## src/rtl/ram_port_arbiter.sv

```systemverilog
// Two-requester arbiter in front of a single-port RAM with a one-cycle-later ack.
// Define ARB_RR_EN for round-robin arbitration; otherwise requester A has fixed priority.
//
// state | meaning
// IDLE  | no access in flight, arbitrate and latch the winner's command
// ISSUE | one-cycle RAM enable with the latched command
// WAIT  | waiting for ram_ack, read data captured when it arrives
// DONE  | one-cycle ack pulse to the winner
module ram_port_arbiter #(
    parameter int ADDR_W = 8,
    parameter int DATA_W = 32
) (
    input  logic              clk,
    input  logic              rst_n,
    input  logic              a_req,
    input  logic              a_we,
    input  logic [ADDR_W-1:0] a_addr,
    input  logic [DATA_W-1:0] a_wdata,
    output logic [DATA_W-1:0] a_rdata,
    output logic              a_ack,
    input  logic              b_req,
    input  logic              b_we,
    input  logic [ADDR_W-1:0] b_addr,
    input  logic [DATA_W-1:0] b_wdata,
    output logic [DATA_W-1:0] b_rdata,
    output logic              b_ack,
    output logic              ram_en,
    output logic              ram_we,
    output logic [ADDR_W-1:0] ram_addr,
    output logic [DATA_W-1:0] ram_di,
    input  logic [DATA_W-1:0] ram_do,
    input  logic              ram_ack,
    output logic              busy,
    output logic              owner
);

    typedef enum logic [1:0] {IDLE, ISSUE, WAIT, DONE} state_t;

    state_t              state, state_nxt;
    logic                grant_b;
    logic                owner_q;
    logic                cmd_we;
    logic [ADDR_W-1:0]   cmd_addr;
    logic [DATA_W-1:0]   cmd_wdata;

`ifdef ARB_RR_EN
    // On contention the requester that did not win last time goes next.
    assign grant_b = (a_req && b_req) ? ~owner_q : b_req;
`else
    assign grant_b = ~a_req;
`endif

    assign owner = owner_q;

    always_ff @(posedge clk) begin
        if (!rst_n) begin
            state <= IDLE;
        end else begin
            state <= state_nxt;
        end
    end

    always_comb begin
        state_nxt = state;
        ram_en    = 1'b0;
        ram_we    = 1'b0;
        ram_addr  = '0;
        ram_di    = '0;
        a_ack     = 1'b0;
        b_ack     = 1'b0;
        busy      = 1'b1;
        case (state)
            IDLE: begin
                busy = 1'b0;
                if (a_req || b_req) begin
                    state_nxt = ISSUE;
                end
            end
            ISSUE: begin
                ram_en    = 1'b1;
                ram_we    = cmd_we;
                ram_addr  = cmd_addr;
                ram_di    = cmd_wdata;
                state_nxt = WAIT;
            end
            WAIT: begin
                if (ram_ack) begin
                    state_nxt = DONE;
                end
            end
            DONE: begin
                a_ack     = ~owner_q;
                b_ack     = owner_q;
                state_nxt = IDLE;
            end
            default: state_nxt = IDLE;
        endcase
    end

    // Command is frozen at grant so requester changes mid-access are ignored.
    always_ff @(posedge clk) begin
        if (!rst_n) begin
            owner_q   <= 1'b1;
            cmd_we    <= 1'b0;
            cmd_addr  <= '0;
            cmd_wdata <= '0;
            a_rdata   <= '0;
            b_rdata   <= '0;
        end else begin
            if (state == IDLE && (a_req || b_req)) begin
                owner_q <= grant_b;
                if (grant_b) begin
                    cmd_we    <= b_we;
                    cmd_addr  <= b_addr;
                    cmd_wdata <= b_wdata;
                end else begin
                    cmd_we    <= a_we;
                    cmd_addr  <= a_addr;
                    cmd_wdata <= a_wdata;
                end
            end
            if (state == WAIT && ram_ack) begin
                if (owner_q) begin
                    b_rdata <= ram_do;
                end else begin
                    a_rdata <= ram_do;
                end
            end
        end
    end

endmodule

```

## config.mk

```make
export PLATFORM = asap7
export DESIGN_NAME = ram_port_arbiter
export DESIGN_NICKNAME = d
export VERILOG_FILES = /design/src/rtl/ram_port_arbiter.sv
export SDC_FILE = /design/constraint.sdc
export NUM_CORES = 1
export LEC_CHECK = 0
export BUFFER_PORTS_ARGS = -buffer_cell BUFx4_ASAP7_75t_R
export CAP_MARGIN = 20
export CORE_ASPECT_RATIO = 0.7
export CORE_MARGIN = 1
export CORE_UTILIZATION = 56
export CORNER = WC
export DETAILED_ROUTE_END_ITERATION = 10
export PLACE_DENSITY_LB_ADDON = 0.1
export RECOVER_POWER = 50
export REMOVE_ABC_BUFFERS = 1
export SLEW_MARGIN = 20
export SYNTH_ARGS = -nofsm -noshare
export SYNTH_HDL_FRONTEND = slang
export SYNTH_SLANG_ARGS = --single-unit
```

## constraint.sdc

```tcl
# times in ps, capacitances in fF
create_clock -name clk -period 629 [get_ports clk]
set_input_delay 62.9 -clock clk [delete_from_list [all_inputs] [get_ports clk]]
set_output_delay 62.9 -clock clk [all_outputs]
set_load 3 [all_outputs]
```

==> qor.yml, run 1 <==
clock_network:
  clock_path_buffers: 2
  clk_latency_ps: 97
  cts_sinks: 108
  root_buffer: "BUFx4"
  cts_tree: "built"
  cts_buffers: 9
  holdBufCountCts: 0
  cts_htree_levels: 3
  cts_resized: 0
  post-cts-setup-buffers: 0
  path_clk_slew_ps: 46
worst_setup_path:
  required_ps: 566
  critPathLaunchType: "flip-flop"
  path_delay_family: "flip-flops"
  crit_buf_inv: 2
  path_cells: "NAND2x1 > BUFx5 > NOR2x1 > BUFx4"
  crit_slowest_cell: "DFFHQNx2"
  end_kind: "primary output"
  cp.arrival_ps: 512
  crit_type: "reg -> out"
  cpPeakStageDelay_ps: 152
  path_max_fanout: 42
floorplanning:
  start_util_pct: 56.95
  die-area_um2: 199.7
  core_um2: 144.0
  pin_count: 229
  die_w_um: 16.47
  die_h_um: 12.13
  core.rowCount: 37
pwr:
  p_int_uw: 276.4
  pwr-share-clk_pct: 26.4
  p_switching_uw: 108.8
  p_comb_share_pct: 25.0
  seq_power_share_pct: 48.6
  power.leakage_nw: 1430
  ir_drop_uv: 1389
  switching_share_pct: 28.15
  p_per_area_nw_per_um2: 3897
timing:
  max_clock_freq_ghz: 1.738
  tightest_slew_ps: 323.6
  skew_ps: 7.094
  setup_ws_ps: 53.70
  fin_crit_sh_pct: 91.46
  hold_viol_final: 0
  relSlewSlack_pct: -1.112
  drv_slew: 65
  rsz0062_at_grt: "false"
  period_minus_slack_ps: 575.3
  setup_violations: 0
routing:
  wl_mm: 1.793
  drt-m2-wl_um: 647
  drtIter0Drc: 135
  vias: 6046
  viasPerCell: 7.063
  post_drt_wl_per_cell_um: 2.095
  wl_m4_um: 231
  drc: 0
  wl_m3_um: 766
  drt_pre_antenna_iters: 4
  detail-route-antenna-nets: 0
grt:
  grt-ovfl-total: 0
  grt_max_degree: 83
  track_usage_pct: 10.91
  grt_pass1_wl_mm: 2.815
  grt_pass1_vias: 5918
final_layout:
  multi_input_area_um2: 34.35
  design_area_um2: 99.23
  regArea_um2: 31.51
  diodes: 0
  nNetsFinal: 897
  num-fill-cells: 745
  area_delta_synth_final_pct: 20.97
  drive_above_1_share_pct: 46.93
status:
  outcome: "finished, violations left"
  violations: "max-slew violations"
synthesis:
  synth_warnings: 1
  yosysSeqAreaShare_pct: 38.39
  yosysTopAreaCellShare_pct: 38.39
  synth_cell_type_count: 20
  synth-seq-cells: 108
  synth_top_area_cell: "DFFHQNx1"
  synthTopCellsByArea: "DFFHQNx1 38%, OA211x2 15%, AOI211x1 8.7%, INVx1 6.0%, BUFx3 5.2%"
  netlist_area_um2: 82.03
  synth_cells: 650
  synth.avg_cell_area_um2: 0.1262
placed_design:
  dp_worst_setup_slack_ps: 177.9
  gp_congestion: 0.5514
  postPlaceCellArea_um2: 97.16
  hpwl_mm: 1.288
  port_buffers: 228
job:
  maxCapViolations: 0
min_path:
  hold_path_class: "in -> reg"
==> tightest hold or removal path: cells and delay by family <==
kind / cells / cell delay, ps
buf+inv: 2 / 49
compound gates: 1 / 18
simple gates: 1 / 13
==> logic make-up (layout without fill, tap and decap cells) <==
logic type | after synthesis | after routing | share of synthesized area [%]
buffers and inverters | 233 | 365 | 19.68
and+or+nand+nor | 157 | 157 | 17.47
AOI/OAI and AO/OA | 152 | 152 | 24.46
DFF | 108 | 108 | 38.39
==> cell usage after synthesis <==
cell,count
AND2x2,1
AND3x1,2
AND4x1,1
AO21x1,2
AOI211x1,41
BUFx12f,3
BUFx2,52
BUFx3,49
BUFx6f,16
DFFHQNx1,108
INVx1,113
NAND2x1,43
NAND2x2,2
NOR2x1,42
OA211x2,106
OA21x2,2
OAI22x1,1
OR2x2,1
OR3x1,33
OR4x1,32
==> stage by stage <==
| step | power, mW | TNS (ps) | cells | util [%] | hold WS (ps) |
|---|---|---|---|---|---|
| 6_report | 0.3867 | 0 | 856 | 68.89 | 18.76 |
| 5_1_grt | 0.3978 | 0 | 856 | 68.89 | 19.39 |
| 4_1_cts | 0.3882 | 0 | 856 | 68.95 | 15.97 |
| 3_5_place_dp | 0.2920 | 0 | 841 | 67.46 | 88.21 |
| 3_3_place_gp | 0.2911 | 0 | 841 | 67.46 | 88.46 |
| 2_1_floorplan | 0.2499 | -5160 | 530 | - | 56.16 |
==> final cells by class <==
| cell class | instances | area share (%) |
|---|---|---|
| clock buffer | 14 | 2.072 |
| clock inverter | 1 | 0.1029 |
| inverter | 113 | 5.010 |
| multi-input combinational | 309 | 34.62 |
| sequential | 108 | 31.75 |
| tap | 74 | 2.175 |
| timing repair buffer | 237 | 24.27 |
==> per-layer routing <==
layer / share of wire, % / vias to the layer above / GRT usage, %
M1: - / 2376 / -
M2: 36 / 3093 / 24.39
M3: 43 / 435 / 19.12
M4: 13 / 142 / 5.258
M5: 8.2 / 0 / 5.549
M6: 0 / 0 / 0
M7: 0 / - / 0
==> sequential cells by signal, indices dropped and copies added (netlist names) <==
register and count:
cmd_we 1, cmd_addr 8, owner 1, b_rdata 32, cmd_wdata 32, a_rdata 32, state 2
==> final timing paths <==
kind | from | to | slack, ps | cells after the start
hold reg to reg | cmd_addr[7] | cmd_addr[7] | 89 | 1
hold / removal | a_req | owner | 19 | 4
setup / recovery | state[1] | ram_di[9] | 54 | 4
setup reg to reg | state[1] | b_rdata[25] | 155 | 4
==> placed cells by master, fill, tap and decap left out, types with 2 or more instances in the layout <==
cell type	n
BUFx5	3
INVx1	111
AND3x1	2
DFFHQNx1	107
OR4x1	32
OA211x2	106
BUFx4	237
BUFx3	2
AOI211x1	41
INVx2	2
OR3x1	33
OA21x2	2
NOR2x1	42
NAND2x1	44
BUFx2	6
BUFx24	2
==> power by group through the flow <==
stage                     combinational (mW)  sequential [mW]  clock, mW
after CTS                             0.0973            0.188      0.103
after global routing                   0.102            0.189      0.107
final                                 0.0967            0.188      0.102
after floorplan                       0.0554            0.194          0
after global placement                0.0963            0.195          0
after detailed placement              0.0970            0.195          0
No activity file was read; power rests on OpenSTA's default activity.
==> run 2: changes to the inputs <==
--- a/config.mk
+++ b/config.mk
@@ -5,16 +5,16 @@
 export SDC_FILE = /design/constraint.sdc
 export NUM_CORES = 1
 export LEC_CHECK = 0
+export ABC_AREA = 1
 export BUFFER_PORTS_ARGS = -buffer_cell BUFx4_ASAP7_75t_R
 export CAP_MARGIN = 20
 export CORE_ASPECT_RATIO = 0.7
 export CORE_MARGIN = 1
-export CORE_UTILIZATION = 56
+export CORE_UTILIZATION = 57
 export CORNER = WC
 export DETAILED_ROUTE_END_ITERATION = 10
 export PLACE_DENSITY_LB_ADDON = 0.1
 export RECOVER_POWER = 50
-export REMOVE_ABC_BUFFERS = 1
 export SLEW_MARGIN = 20
 export SYNTH_ARGS = -nofsm -noshare
 export SYNTH_HDL_FRONTEND = slang
==> run 2 against run 1 <==
Compared with the run above: the run still ends with max-slew violations unresolved; wire length rose by 9.3%; utilization rose by 4.7 points; critical path depth is 1 higher; clock power fell by 7%.
==> qor.yml, run 2 <==
worst_setup_path:
  path_max_fanout: 21  # -50%
  cp-startpoint: "state[0]"
  cp.arrival_ps: 670  # +158 ps
  r2r-start: "state[0]"
  required_ps: 724  # +157 ps
  r2r_setup_slack_ps: 54  # -101 ps
  end_kind: "flip-flop"
  critPathLaunchType: "flip-flop"
  reg2regPathDepth: 5  # +1
  endpoint: "cmd_addr[0]"
  r2r-end: "cmd_addr[0]"
  crit_type: "reg -> reg"
synthesis:
  yosysSeqAreaShare_pct: 34.28  # -4.1 points
  synth.avg_cell_area_um2: 0.1318  # +4.4%
  yosysTopAreaCellShare_pct: 34.28  # -4.1 points
  synth_cell_type_count: 23  # +15%
  synth-seq-cells: 108  # unchanged
  yosys-top-cells-count: "148 x AOI21x1, 108 x DFFHQNx1, 108 x INVx1"
  synth_cells: 697  # +7.2%
  netlist_area_um2: 91.87  # +12%
  synthArstFlopShare_pct: 0  # unchanged
  synth_flop_cell: "DFFHQNx1"
  synthTopCellsByArea: "DFFHQNx1 34%, AOI21x1 19%, OAI21x1 13%, NAND3x1 11%, INVx1 5.1%"
  synth_top_area_cell: "DFFHQNx1"
  synth_fp_nets: 816
  synth_most_common_cell: "AOI21x1"
  synth_warnings: 1  # unchanged
timing:
  whs_ps: 6.074  # -12.69 ps
  relSlewSlack_pct: -0.9419  # +0.17 points
  fin_setup_tns_ps: 0  # unchanged
  max_clock_freq_ghz: 1.738  # about the same
  rsz0062_at_grt: "false"
  drv_slew: 21  # -68%
  setup_violations: 0  # unchanged
  period_minus_slack_ps: 575.4  # +0.08070 ps
  skew_ps: 7.303  # +0.2093 ps
  fin_crit_sh_pct: 91.48  # about the same
  hold_viol_final: 0  # unchanged
  tightest_slew_ps: 323.0  # -0.5448 ps
floorplanning:
  pin_count: 229  # unchanged
  die_w_um: 17.17  # +4.3%
  core_um2: 159.2  # +11%
  die-area_um2: 216.7  # +8.6%
  start_util_pct: 57.70  # +0.75 points
  core.rowCount: 39  # +5.4%
  die_h_um: 12.62  # +4.1%
routing:
  drc: 0  # unchanged
  drt_pre_antenna_iters: 2  # -2
  post_drt_wl_per_cell_um: 1.952  # -6.8%
  vias: 7000  # +16%
  detail-route-antenna-nets: 0  # unchanged
  wl_m4_um: 244  # +5.6%
  viasPerCell: 6.972  # -1.3%
  wl_m3_um: 884  # +15%
  drt-m2-wl_um: 738  # +14%
  drtIter0Drc: 116  # -14%
  wl_mm: 1.960  # +9.3%
final_layout:
  final_common_cell: "BUFx4"
  design_area_um2: 117.2  # +18%
  drive_above_1_share_pct: 37.15  # -9.8 points
  nNetsFinal: 1040  # +16%
  area_delta_synth_final_pct: 27.61
  diodes: 0  # unchanged
  stdcell_count: 1004  # +17%
  reg.largest.list: "a_rdata x32, b_rdata x32, cmd_wdata x32"
  layout_common_cells: "237 x BUFx4, 148 x AOI21x1, 107 x DFFHQNx1, 106 x INVx1, 106 x OAI21x1"
clock_network:
  cts_buffers: 9  # unchanged
  root_buffer: "BUFx4"
  cts_tree: "built"
  path_clk_slew_ps: 45  # -2 ps
  clock_path_buffers: 2  # unchanged
  clk_latency_ps: 98  # about the same
  cts_sinks: 108  # unchanged
  cts_htree_levels: 3  # unchanged
placed_design:
  hpwl_mm: 1.484  # +15%
  port_buffers: 228  # unchanged
  gp_congestion: 0.5470  # -0.80%
  placedCellCount: 954  # +13%
  postPlaceCellArea_um2: 112.5  # +16%
status:
  violations: "max-slew violations"
  outcome: "finished, violations left"
min_path:
  hold_path_class: "in -> reg"
pwr:
  power.leakage_nw: 1606  # +12%
  ir_drop_uv: 1744  # +26%
  power.total_uw: 394.8  # +2.1%
  p_per_area_nw_per_um2: 3368  # -14%
grt:
  grt-ovfl-total: 0  # unchanged
  grt_pass1_vias: 6542  # +11%
  track_usage_pct: 10.98  # +0.071 points
  grt_pass1_wl_mm: 3.145  # +12%
  grt_max_degree: 67  # -19%
job:
  maxCapViolations: 0  # unchanged
[run 2: cell count changes after synthesis, sizes merged, moves of 41 or more]
cell,delta
NAND2,-42
OA211,-106
OAI21,+106
BUF,-54
AOI21,+148
AOI211,-41
NAND3,+65
[run 2: cells by family after synthesis]
group,Yosys count,share of synthesized area [%]
compound gates,255,32.34
buf+inv,177,12.78
simple gates,157,20.60
flops,108,34.28
[run 2: timing repair]
action | in CTS | in global routing
hold buffers | 2 | 28
endpoints found under the setup margin | 0 | 0
resized for setup | 0 | 0
setup buffers | 0 | 0
hold endpoints to repair | 2 | 28
[run 2: worst min-delay path by stage]
stage / from / slack, ps / depth (start not counted) / end
after floorplan: b_wdata[31] / 75 / 2 / cmd_wdata[31]
after global placement: b_rdata[19] / 93 / 3 / b_rdata[19]
after detailed placement: a_rdata[8] / 93 / 3 / a_rdata[8]
after CTS: b_wdata[12] / 0.2 / 3 / cmd_wdata[12]
after global routing: b_req / -0.5 / 3 / state[0]
final: b_we / 6 / 3 / cmd_we
[run 2: layer usage]
metal	part of all wire (%)	track usage, %	vias up
M1	-	-	2727
M2	38	25.75	3678
M3	45	19.62	464
M4	12	5.484	129
M5	4.7	3.353	2
M6	0	0	0
M7	0	0	-
[run 2: area by class of cell]
class	count	area (um2)
inverter	111	5.074
timing repair buffer	279	27.95
clock buffer	14	1.823
clock inverter	2	0.1458
tap	78	2.274
multi-input combinational	412	48.45
fill	788	41.98
sequential	108	31.52
[run 2: report_power, final]
group | total [mW] | leakage [nW] | internal, mW | switching [mW]
Clock | 0.0945 | 34.9 | 0.0436 | 0.0509
Combinational | 0.121 | 1280 | 0.0472 | 0.0721
Sequential | 0.180 | 288 | 0.175 | 0.00396
Total | 0.395 | 1610 | 0.266 | 0.127
[run 2: stage by stage]
stage	worst slack (ps)	util (%)
2_1_floorplan	297.8	-
3_3_place_gp	168.8	70.69
3_5_place_dp	157.5	70.69
4_1_cts	49.32	72.01
5_1_grt	27.23	73.64
6_report	53.62	73.64
[run 2: critical path, cell delays in order, from the launching register on]
cell,delay [ps]
DFFHQNx1,148
NAND2x2,33
NOR2x1,152
BUFx2,143
BUFx2,68
AOI21x1,19
